## config.mk

```make
export PLATFORM = ihp-sg13g2
export DESIGN_NAME = uart_tx_core_flat
export DESIGN_NICKNAME = d
export VERILOG_FILES = /design/src/rtl/uart_pkg.sv /design/src/rtl/uart_tx_core_if.sv /design/src/rtl/uart_tx_fifo.sv /design/src/rtl/uart_tx_core.sv /design/src/flat_wrapper.sv
export SDC_FILE = /design/constraint.sdc
export NUM_CORES = 1
export LEC_CHECK = 0
export BUFFER_PORTS_ARGS = -buffer_cell sg13g2_buf_2
export CAP_MARGIN = 10
export CORE_MARGIN = 25
export CORE_UTILIZATION = 55
export CTS_CLUSTER_SIZE = 5
export DETAILED_ROUTE_END_ITERATION = 10
export PLACE_DENSITY = 0.75
export REMOVE_ABC_BUFFERS = 1
export SLEW_MARGIN = 20
export SYNTH_ARGS = -nofsm -noshare
export SYNTH_HDL_FRONTEND = slang
export SYNTH_HIERARCHICAL = 1
export SYNTH_SLANG_ARGS = --single-unit
```

## constraint.sdc

```tcl
create_clock -name clk -period 1.7 [get_ports clk]
set_input_delay 0.255 -clock clk [delete_from_list [all_inputs] [get_ports clk]]
set_output_delay 0.255 -clock clk [all_outputs]
set_load 0.01 [all_outputs]
```

## src/rtl/uart_pkg.sv

```systemverilog
`default_nettype none
// ============================================================================
//  Module      : uart_pkg
//  Description : Shared frame constants, FSM state type and baud helper for
//                the UART transmit path.
//  Revision    : 1.0
// ============================================================================
package uart_pkg;

    localparam int   DATA_BITS     = 8;
    localparam int   STOP_BITS     = 1;
    localparam logic TX_IDLE_LEVEL = 1'b1;

    typedef enum logic [1:0] {
        IDLE  = 2'd0,
        START = 2'd1,
        DATA  = 2'd2,
        STOP  = 2'd3
    } tx_state_t;

    function automatic int clks_per_bit(input int clk_hz, input int baud);
        return clk_hz / baud;
    endfunction

endpackage
`default_nettype wire

```

## src/rtl/uart_tx_core_if.sv

```systemverilog
`default_nettype none
// ============================================================================
//  Module      : uart_tx_core_if
//  Description : Write-side handshake between the APB UART slave (master)
//                and the transmit core (slave).
//  Revision    : 1.0
// ============================================================================
interface uart_tx_core_if;
    import uart_pkg::*;

    logic [DATA_BITS-1:0] din;
    logic                 wr_en;
    logic                 tx_busy;
    logic                 overflow;

    modport master (
        output din,
        output wr_en,
        input  tx_busy,
        input  overflow
    );

    modport slave (
        input  din,
        input  wr_en,
        output tx_busy,
        output overflow
    );

endinterface
`default_nettype wire

```

## src/rtl/uart_tx_fifo.sv

```systemverilog
`default_nettype none
// ============================================================================
//  Module      : uart_tx_fifo
//  Description : Synchronous byte FIFO, 2**AW entries, head word presented
//                from the storage array at the read pointer.
//  Revision    : 1.0
// ============================================================================
module uart_tx_fifo
    import uart_pkg::*;
#(
    parameter int AW = 3
) (
    input  wire logic                 clk,
    input  wire logic                 reset_n,
    input  wire logic                 push,
    input  wire logic [DATA_BITS-1:0] din,
    input  wire logic                 pop,
    output logic      [DATA_BITS-1:0] dout,
    output logic                      full,
    output logic                      empty,
    output logic      [AW:0]          count
);

    localparam int         C_DEPTH = 2 ** AW;
    localparam logic [AW:0] C_FULL = (AW + 1)'(C_DEPTH);

    logic [DATA_BITS-1:0] r_mem [C_DEPTH];
    logic [AW-1:0]        r_wptr;
    logic [AW-1:0]        r_rptr;
    logic [AW:0]          r_count;
    logic                 w_do_push;
    logic                 w_do_pop;

    assign w_do_push = push && !full;
    assign w_do_pop  = pop && !empty;

    // Storage needs no reset: only entries covered by the count are ever read.
    always_ff @(posedge clk) begin
        if (w_do_push) begin
            r_mem[r_wptr] <= din;
        end
    end

    always_ff @(posedge clk or negedge reset_n) begin
        if (!reset_n) begin
            r_wptr  <= '0;
            r_rptr  <= '0;
            r_count <= '0;
        end else begin
            if (w_do_push) begin
                r_wptr <= r_wptr + 1'b1;
            end
            if (w_do_pop) begin
                r_rptr <= r_rptr + 1'b1;
            end
            unique case ({w_do_push, w_do_pop})
                2'b10:   r_count <= r_count + 1'b1;
                2'b01:   r_count <= r_count - 1'b1;
                default: r_count <= r_count;
            endcase
        end
    end

    assign dout  = r_mem[r_rptr];
    assign full  = (r_count == C_FULL);
    assign empty = (r_count == '0);
    assign count = r_count;

endmodule
`default_nettype wire

```

## src/rtl/uart_tx_core.sv

```systemverilog
`default_nettype none
// ============================================================================
//  Module      : uart_tx_core
//  Description : Buffered 8N1 UART transmitter; FIFO-full back-pressures the
//                APB slave through tx_busy.
//  Revision    : 1.0
// ============================================================================
module uart_tx_core
    import uart_pkg::*;
#(
    parameter int CLK_HZ  = 50000000,
    parameter int BAUD    = 115200,
    parameter int FIFO_AW = 3
) (
    input  wire logic       clk,
    input  wire logic       reset_n,
    uart_tx_core_if.slave   wr_if,
    output logic            tx_idle,
    output logic            tx
);

    localparam int                CLKS_PER_BIT = clks_per_bit(CLK_HZ, BAUD);
    localparam int                C_BAUD_W     = $clog2(CLKS_PER_BIT);
    localparam logic [C_BAUD_W-1:0] C_BAUD_LAST = C_BAUD_W'(CLKS_PER_BIT - 1);
    localparam int                C_IDX_W      = $clog2(DATA_BITS);
    localparam logic [C_IDX_W-1:0] C_DATA_LAST = C_IDX_W'(DATA_BITS - 1);
    localparam logic [C_IDX_W-1:0] C_STOP_LAST = C_IDX_W'(STOP_BITS - 1);

    logic                 w_push;
    logic                 w_pop;
    logic [DATA_BITS-1:0] w_dout;
    logic                 w_full;
    logic                 w_empty;
    logic [FIFO_AW:0]     w_count;

    tx_state_t            r_state;
    tx_state_t            w_state_next;
    logic [C_BAUD_W-1:0]  r_baud;
    logic [C_BAUD_W-1:0]  w_baud_next;
    logic [C_IDX_W-1:0]   r_bit_idx;
    logic [C_IDX_W-1:0]   w_bit_idx_next;
    logic [DATA_BITS-1:0] r_shift;
    logic [DATA_BITS-1:0] w_shift_next;
    logic                 r_tx;
    logic                 w_tx_next;
    logic                 w_bit_end;

    // Writes are refused on the registered full flag even if a pop is due.
    assign w_push         = wr_if.wr_en && !w_full;
    assign wr_if.tx_busy  = w_full;
    assign wr_if.overflow = wr_if.wr_en && w_full;

    uart_tx_fifo #(
        .AW (FIFO_AW)
    ) u_fifo (
        .clk     (clk),
        .reset_n (reset_n),
        .push    (w_push),
        .din     (wr_if.din),
        .pop     (w_pop),
        .dout    (w_dout),
        .full    (w_full),
        .empty   (w_empty),
        .count   (w_count)
    );

    assign w_bit_end = (r_baud == C_BAUD_LAST);

    always_comb begin
        w_state_next   = r_state;
        w_baud_next    = r_baud + 1'b1;
        w_bit_idx_next = r_bit_idx;
        w_shift_next   = r_shift;
        w_pop          = 1'b0;

        unique case (r_state)
            IDLE: begin
                w_baud_next = '0;
                if (!w_empty) begin
                    w_pop        = 1'b1;
                    w_shift_next = w_dout;
                    w_state_next = START;
                end
            end
            START: begin
                if (w_bit_end) begin
                    w_baud_next    = '0;
                    w_bit_idx_next = '0;
                    w_state_next   = DATA;
                end
            end
            DATA: begin
                if (w_bit_end) begin
                    w_baud_next  = '0;
                    w_shift_next = r_shift >> 1;
                    if (r_bit_idx == C_DATA_LAST) begin
                        w_bit_idx_next = '0;
                        w_state_next   = STOP;
                    end else begin
                        w_bit_idx_next = r_bit_idx + 1'b1;
                    end
                end
            end
            STOP: begin
                if (w_bit_end) begin
                    w_baud_next = '0;
                    if (r_bit_idx == C_STOP_LAST) begin
                        w_bit_idx_next = '0;
                        w_state_next   = IDLE;
                    end else begin
                        w_bit_idx_next = r_bit_idx + 1'b1;
                    end
                end
            end
            default: begin
                w_state_next = IDLE;
            end
        endcase
    end

    // The line level is decoded from the next state so tx leaves a flop.
    always_comb begin
        w_tx_next = TX_IDLE_LEVEL;
        unique case (w_state_next)
            START:   w_tx_next = ~TX_IDLE_LEVEL;
            DATA:    w_tx_next = w_shift_next[0];
            default: w_tx_next = TX_IDLE_LEVEL;
        endcase
    end

    always_ff @(posedge clk or negedge reset_n) begin
        if (!reset_n) begin
            r_state   <= IDLE;
            r_baud    <= '0;
            r_bit_idx <= '0;
            r_shift   <= '0;
            r_tx      <= TX_IDLE_LEVEL;
        end else begin
            r_state   <= w_state_next;
            r_baud    <= w_baud_next;
            r_bit_idx <= w_bit_idx_next;
            r_shift   <= w_shift_next;
            r_tx      <= w_tx_next;
        end
    end

    assign tx      = r_tx;
    assign tx_idle = (w_count == '0) && (r_state == IDLE);

endmodule
`default_nettype wire

```

## src/flat_wrapper.sv

```systemverilog
// flat-port wrapper written by rule: the top's interface ports become plain ports
module uart_tx_core_flat import uart_pkg::*;
#(
    parameter int CLK_HZ  = 50000000,
    parameter int BAUD    = 115200,
    parameter int FIFO_AW = 3
)
  (clk, reset_n, tx_idle, tx, wr_if_din, wr_if_wr_en, wr_if_tx_busy, wr_if_overflow);
  uart_tx_core_if wr_if_i ();
  input  wire logic clk;
  input  wire logic reset_n;
  output logic tx_idle;
  output logic tx;
  input wire logic [$bits(wr_if_i.din)-1:0] wr_if_din;
  input wire logic [$bits(wr_if_i.wr_en)-1:0] wr_if_wr_en;
  output wire logic [$bits(wr_if_i.tx_busy)-1:0] wr_if_tx_busy;
  output wire logic [$bits(wr_if_i.overflow)-1:0] wr_if_overflow;
  assign wr_if_i.din = wr_if_din;
  assign wr_if_i.wr_en = wr_if_wr_en;
  assign wr_if_tx_busy = wr_if_i.tx_busy;
  assign wr_if_overflow = wr_if_i.overflow;
  uart_tx_core #(.CLK_HZ(CLK_HZ), .BAUD(BAUD), .FIFO_AW(FIFO_AW)) u_core (.clk(clk), .reset_n(reset_n), .wr_if(wr_if_i), .tx_idle(tx_idle), .tx(tx));
endmodule
```

==> Word-level counts from Yosys, hierarchy flattened <==
Memory sizes are Yosys's and may differ from the RTL's.
Index checks and enable logic that the tools add are counted.
Widths: inputs -> output; s select.
{ "op_classes": {"addsub": 6, "eq_ne": 14, "n_mux": 24, "reduce_logical": 16} }
{ "op_table": {"columns": ["op", "count"], "rows": [
  ["$pmux 9 s2", 1],
  ["$mux 8", 2],
  ["$pmux 8 s2", 1],
  ["$mux 3", 5],
  ["$mux 2", 6],
  ["$add 3x1->3 const B", 3],
  ["$add 9x1->9 const B", 1],
  ["$eq 9x9->1 const B", 1],
  ["$mux 9", 1],
  ["$pmux 3 s3", 1],
  ["$eq 2x2->1 const B", 4],
  ["$pmux 2 s4", 1],
  ["$pmux 4 s2", 1],
  ["$eq 2x1->1 const B", 3],
  ["$ne 2x1->1 const B", 3],
  ["$logic_and 1x1->1", 5],
  ["$add 4x1->4 const B", 1],
  ["$eq 4x4->1 const B", 1],
  ["$logic_not 4->1", 1],
  ["$mux 1", 4],
  ["$reduce_and 4->1", 1],
  ["$reduce_bool 2->1", 2],
  ["$sub 4x1->4 const B", 1],
  ["$eq 3x3->1 const B", 1],
  ["other kinds (8)", 9]
]} }
{ "totals": {"reg_bits": 33, "ramBits": 64, "input_bits": 11, "output_inout_bits": 4, "elab_cells": 70, "memories": 1} }
{ "mem_list": {"columns": ["name", "depth", "width", "read_ports", "rd_clocked_by_memory_dff", "write_ports", "line", "rtl"], "rows": [
  ["u_core.u_fifo.r_mem", 8, 8, 1, 0, 1, "uart_tx_fifo.sv:27", "logic [DATA_BITS-1:0] r_mem [C_DEPTH];"]
]} }

==> Longest topological paths before layout <==
{ "logic_depth": {"ltp_word": 6, "depth_mapped": 9, "mapped_depth_nobuf": 8} }

==> Hierarchy <==
Netlist, hierarchy kept.
{ "modules_own_cells": {"columns": ["mod", "n_inst", "cells_per_inst", "area_each_um2", "seq_area_each_um2"], "rows": [
  ["uart_tx_fifo", 1, 236, 6266.9, 3625.2],
  ["uart_tx_core", 1, 130, 2169.8, 1126.7]
]} }

==> Worst setup path before layout <==
Ideal clock, no wire load.
{ "synth_timing": {"kind": "flip-flop to flip-flop", "from": "register u_core.u_fifo.r_count[0], in the netlist u_core/u_fifo/count[0]", "to": "register u_core.u_fifo.r_count[2], in the netlist u_core/u_fifo/count[2]", "setup_ns": 0.128, "arrival_time_ns": 1.415, "required_ns": 1.572, "slack_ns": 0.157, "path_stages_with_launch": 10, "n_path_buf": 3, "synth_period_minus_slack_ns": 1.543, "path_cell_list": "dfrbpq_1 > buf_1 > nor4_1 > nor3_2 > buf_2 > buf_1 > nor2b_1 > and3_1 > or2_1 > a21oi_1"} }
{ "synth_between": {"elab_chain_cells": 6, "elab_cells_between_ends": 15, "cone_classes": "add/sub: 2; eq/ne: 3; mux: 3; reduce/logical: 7"} }
{ "synth_lines": {"columns": ["element", "line", "rtl"], "rows": [
  ["start: declaration", "uart_tx_fifo.sv:30", "logic [AW:0] r_count;"],
  ["start signal: assignment", "uart_tx_fifo.sv:57", "2'b10: r_count <= r_count + 1'b1;"],
  ["start signal: assignment", "uart_tx_fifo.sv:58", "2'b01: r_count <= r_count - 1'b1;"],
  ["start signal: assignment", "uart_tx_fifo.sv:59", "default: r_count <= r_count;"],
  ["$logic_not 4->1 *", "uart_tx_fifo.sv:66", "assign empty = (r_count == '0);"],
  ["net u_core.w_empty", "uart_tx_core.sv:33", "logic w_empty;"],
  ["$mux 1 *", "uart_tx_core.sv:79", "if (!w_empty) begin"],
  ["$mux 1 *", "uart_tx_core.sv:76", "unique case (r_state)"],
  ["net u_core.w_pop", "uart_tx_core.sv:30", "logic w_pop;"],
  ["$logic_and 1x1->1 *", "uart_tx_fifo.sv:35", "assign w_do_pop = pop && !empty;"],
  ["$eq 2x1->1 / $eq 2x2->1 (equally long branches)", "uart_tx_fifo.sv:56", "unique case ({w_do_push, w_do_pop})"],
  ["$pmux 4 s2 / $reduce_bool 2->1 (equally long branches)", null, null]
]} }
The timed path passes the listed nets; every way through them passes the cells marked *.
A chain may end at the register's enable or synchronous reset.

==> Final worst setup path <==
{ "layout_timing": {"from": "register u_core.u_fifo.r_count[1], in the netlist u_core/u_fifo/count[1]", "to": "memory u_core.u_fifo.r_mem[1][4]"} }
{ "layout_between": {"elab_chain_cells": 6} }
{ "layout_lines": {"columns": ["element", "line", "rtl"], "rows": [
  ["$eq 4x4->1", "uart_tx_fifo.sv:65", "assign full = (r_count == C_FULL);"],
  ["$logic_not 1->1", "uart_tx_core.sv:49", "assign w_push = wr_if.wr_en && !w_full;"],
  ["$logic_and 1x1->1", "uart_tx_core.sv:49", null],
  ["net u_core.w_push", "uart_tx_core.sv:29", "logic w_push;"],
  ["$logic_and 1x1->1", "uart_tx_fifo.sv:34", "assign w_do_push = push && !full;"],
  ["$mux 1", "uart_tx_fifo.sv:39", "if (w_do_push) begin"],
  ["$mux 1 (implied by the code)", "uart_tx_fifo.sv:40", "r_mem[r_wptr] <= din;"],
  ["end: declaration", "uart_tx_fifo.sv:27", null]
]} }
The timed path passes the listed nets, and every way through them passes these cells.

==> Implementation_results.wiki <==
{| class="wikitable"
! Metric !! Value
|-
| Clock latency on the worst-skew pair || 0.34 ns
|-
| Via count of the first global-routing pass || 3086
|-
| Starting utilization of the core area || 56.54%
|-
| Largest driver fanout on the critical path || 8
|-
| Number of inserted diodes || 0
|-
| Path category of the worst min-delay check || in -> async
|-
| Yosys warnings || 5
|-
| CP max stage delay || ~0.26 ns
|-
| Transition time of the tightest slew-check pin || 0.3382 ns
|-
| Non-Filler Cell Area, Final || approximately 9600 sq um
|-
| Worst endpoint required time || 1.92 ns
|-
| Area after DPL || 9083 sq um
|-
| Netlist area before placement || 8437 sq um
|-
| Area share of the largest cell type after synthesis || 56.32%
|-
| Clock root buffer || buf_4
|-
| Pin count of the biggest net entering global routing || 17
|-
| TritonCTS Buffers || 17
|-
| Total wire length after detailed routing || between 10000 and 15000 microns
|-
| Drt initial violations || ~150
|-
| Post-synth top area cell || dfrbpq_1
|-
| GRT Residual Overflow || 0
|-
| Final Cycle Share || 89.73%
|-
| RD Place Congestion || 0.4468
|-
| Max-slew headroom || 86.51%
|-
| Synth cell types || 38
|-
| Max Fclk || approximately 660 MHz
|-
| Ranking of synthesized cells by area || dfrbpq_1 56%, mux2_1 16%, mux4_1 7.2%, nand2_1 2.2%, a21oi_1 1.5%
|-
| Critical-path cell list || nor2_2, nand2_2, inv_4, nor2b_1, nand2_1, a21oi_2, nand3_1, buf_1, mux2_1
|-
| Setup ws final || ~0.17 ns
|-
| FP Rows || 32
|-
| Run status || complete, but fails checks
|-
| Share of final-layout standard cells stronger than drive strength 1 || 9.388%
|-
| Global-route wire length before repair || 20450 microns
|-
| Number of clock sinks seen by CTS || 97
|-
| Filler cell count in the final layout || 711
|-
| Vias after detailed routing || 2944
|-
| Worst-case clock skew || around 0.0038 ns
|-
| Worst EP arrival || 1.74 ns
|-
| Proportion of power drawn by combinational gates || 17.5%
|-
| CP Class || reg -> reg
|-
| DRT Pass-1 Iters || 4
|-
| Sequential share of the synthesized area || 56.32%
|-
| Count of max-cap constraint violations || 0
|-
| Sw frac || 19.00%
|-
| Final-layout setup total negative slack || 0 ns
|-
| Number of nets in the layout || 488
|-
| Max-slew violation total from the final report || 0
|-
| RSZ-0062 raised after global routing || false
|-
| Leakage || 390.9 nW
|-
| Failing checks || fanout limit
|-
| Number of failing setup endpoints in the final timing report || 0
|-
| DIE AREA || between 30000 and 40000 sq um
|-
| Detailed Place HPWL || about 9400 microns
|-
| CP startpoint kind || flop
|-
| Number of buffers inserted for hold repair after clock tree synthesis || 0
|-
| Number of top-level design ports || 15
|-
| Number of antenna violations at the first check in global routing || 0
|-
| Number of synthesized register bits || 97
|-
| Hold slack || 0.1186 ns
|-
| Pwr Density || between 700 and 800 nW/um^2
|-
| Number of max-fanout violations in the final report || 1
|-
| Setup slack after placement || 0.1668 ns
|-
| Die extent in x || 173.9 microns
|-
| Synthesized area per cell || approximately 23 sq um
|-
| Maximum clock insertion buffer count || 2
|-
| Fraction of power consumed by sequential logic || ~64%
|-
| Average vias per placed instance || 6.008
|-
| Post-DR wirelength/cell || 25.85 microns
|-
| Fin crit period || 1.525 ns
|-
| CP endpoint kind || flop
|-
| Tapcell Cnt || 0
|-
| CP max-delay cell || dfrbpq_1
|-
| Largest delay contributor family on the critical path || simple AND/OR/NAND/NOR gates
|-
| Clock share of power || 18.5%
|-
| Post-synthesis cell count || 366
|-
| Dominant register cell in the synthesized netlist || dfrbpq_1
|-
| DRC violation count after routing || 0
|-
| Post-CTS clock slew at the launch and capture registers of the worst setup and hold paths || 0.04 ns
|-
| All-Layer GR Usage || roughly 5.8%
|-
| CTS tree || built
|-
| Hold violation total from the final report || 0
|-
| Area of the core || about 15000 sq um
|-
| Synthesis-to-finish area growth || 13.33%
|-
| Buffers added on ports || 14
|-
| Maximum resistive drop on vdd || 14.58 mV
|-
| Net switching power of the design || between 1 and 1.5 mW
|-
| Clock H-tree levels || 4
|-
| Die height || 173.9 microns
|-
| Internal power summed over all cells || 5.739 mW
|-
| Antenna viol nets, final || 0
|-
| Sum of buffers and inverters on the critical path || 2
|}
[stage by stage]
stage | utilization [%] | std cells | total power, mW
2_1_floorplan | - | 411 | 5.441
3_3_place_gp | 60.87 | 458 | 5.748
3_5_place_dp | 60.87 | 458 | 5.804
4_1_cts | 64.04 | 490 | 7.128
5_1_grt | 64.08 | 490 | 7.401
6_report | 64.08 | 490 | 7.085
[power by group through the flow]
stage	Sequential, mW	Combinational [mW]	Clock (mW)
after floorplan	4.46	0.979	0
after CTS	4.54	1.25	1.34
final	4.53	1.24	1.31
after global routing	4.61	1.36	1.43
after detailed placement	4.57	1.23	0
after global placement	4.55	1.20	0
[synthesized netlist by cell type, types with 3 or more instances]
master	n
a22oi_1	8
xor2_1	4
nor2b_1	5
nand2_1	26
dfrbpq_1	97
nor2b_2	3
mux2_1	74
o21ai_1	13
and2_1	5
nand4_1	6
nor3_1	4
nor2_1	16
or2_1	3
nand2b_1	8
buf_1	10
xnor2_1	7
a21oi_1	14
nand3_1	9
mux4_1	16
inv_1	7
buf_2	5
nand3b_1	3
[cell usage in the layout (no fill, tap or decap), drive strengths merged, types with 9 or more instances in the layout]
master   n
nand3    9
buf     64
dfrbpq  97
mux4    16
mux2    75
o21ai   13
a21oi   14
nor2    18
inv     23
nand2   27
tiehi   64
[path summary, 6_finish.rpt]
kind,from,end,slack [ns],cells past startpoint
hold reg to reg,u_core/r_shift[2],u_core/r_shift[2],0.29,2
setup / recovery,u_core/u_fifo/count[1],u_core/u_fifo/r_mem[1][4],0.17,9
max in group asynchronous,reset_n,u_core/u_fifo/r_rptr[0],1.17,3
hold / removal,reset_n,u_core/r_baud[7],0.12,1
min in group clk,wr_if_din[3],u_core/u_fifo/r_mem[3][3],0.17,2
setup reg to reg,u_core/u_fifo/count[1],u_core/u_fifo/r_mem[1][4],0.17,9
[area by class of cell]
cell class | count | area (sq um) | share of cell area, %
multi-input cells | 242 | 3455 | 36.13
tie cells | 64 | 464.5 | 4.858
clock inverters | 15 | 81.65 | 0.8539
flip-flops and latches | 97 | 4752 | 49.70
repair buffers | 47 | 368.3 | 3.852
clock buffers | 17 | 391.9 | 4.099
inverters | 8 | 48.99 | 0.5123
[cells by family after synthesis]
kind of cell	count (synthesis)	synth area share, %
AO/OA/AOI/OAI	36	4.104
XOR/XNOR	11	1.893
buffers and inverters	26	2.710
flip-flops	97	56.32
multiplexers	91	23.38
other	1	0.08602
AND/OR/NAND/NOR	104	11.51
[repair_timing]
| action | CTS | global route |
|---|---|---|
| setup endpoints to repair | 0 | 6 |
| hold endpoints to repair | 0 | 0 |
| gates resized for setup | 0 | 1 |
| setup buffers | 0 | 0 |
[layer usage]
| metal | vias up | global-route usage (%) | wire [microns] |
|---|---|---|---|
| Metal3 | 54 | 8.957 | 5371 |
| Metal2 | 1305 | 14.94 | 6917 |
| Metal1 | 1585 | - | - |
| Metal5 | - | 0 | 0 |
| Metal4 | 0 | 0.1164 | 378 |
[flip-flops by register name, indices dropped and copies added (netlist names)]
register / count
u_core/u_fifo/r_mem: 64
u_core/r_baud: 9
u_core/u_fifo/r_wptr: 3
u_core/u_fifo/count: 4
u_core/tx: 1
u_core/r_bit_idx: 3
u_core/r_shift: 8
u_core/r_state: 2
u_core/u_fifo/r_rptr: 3
No activity file was read; power rests on OpenSTA's default activity.
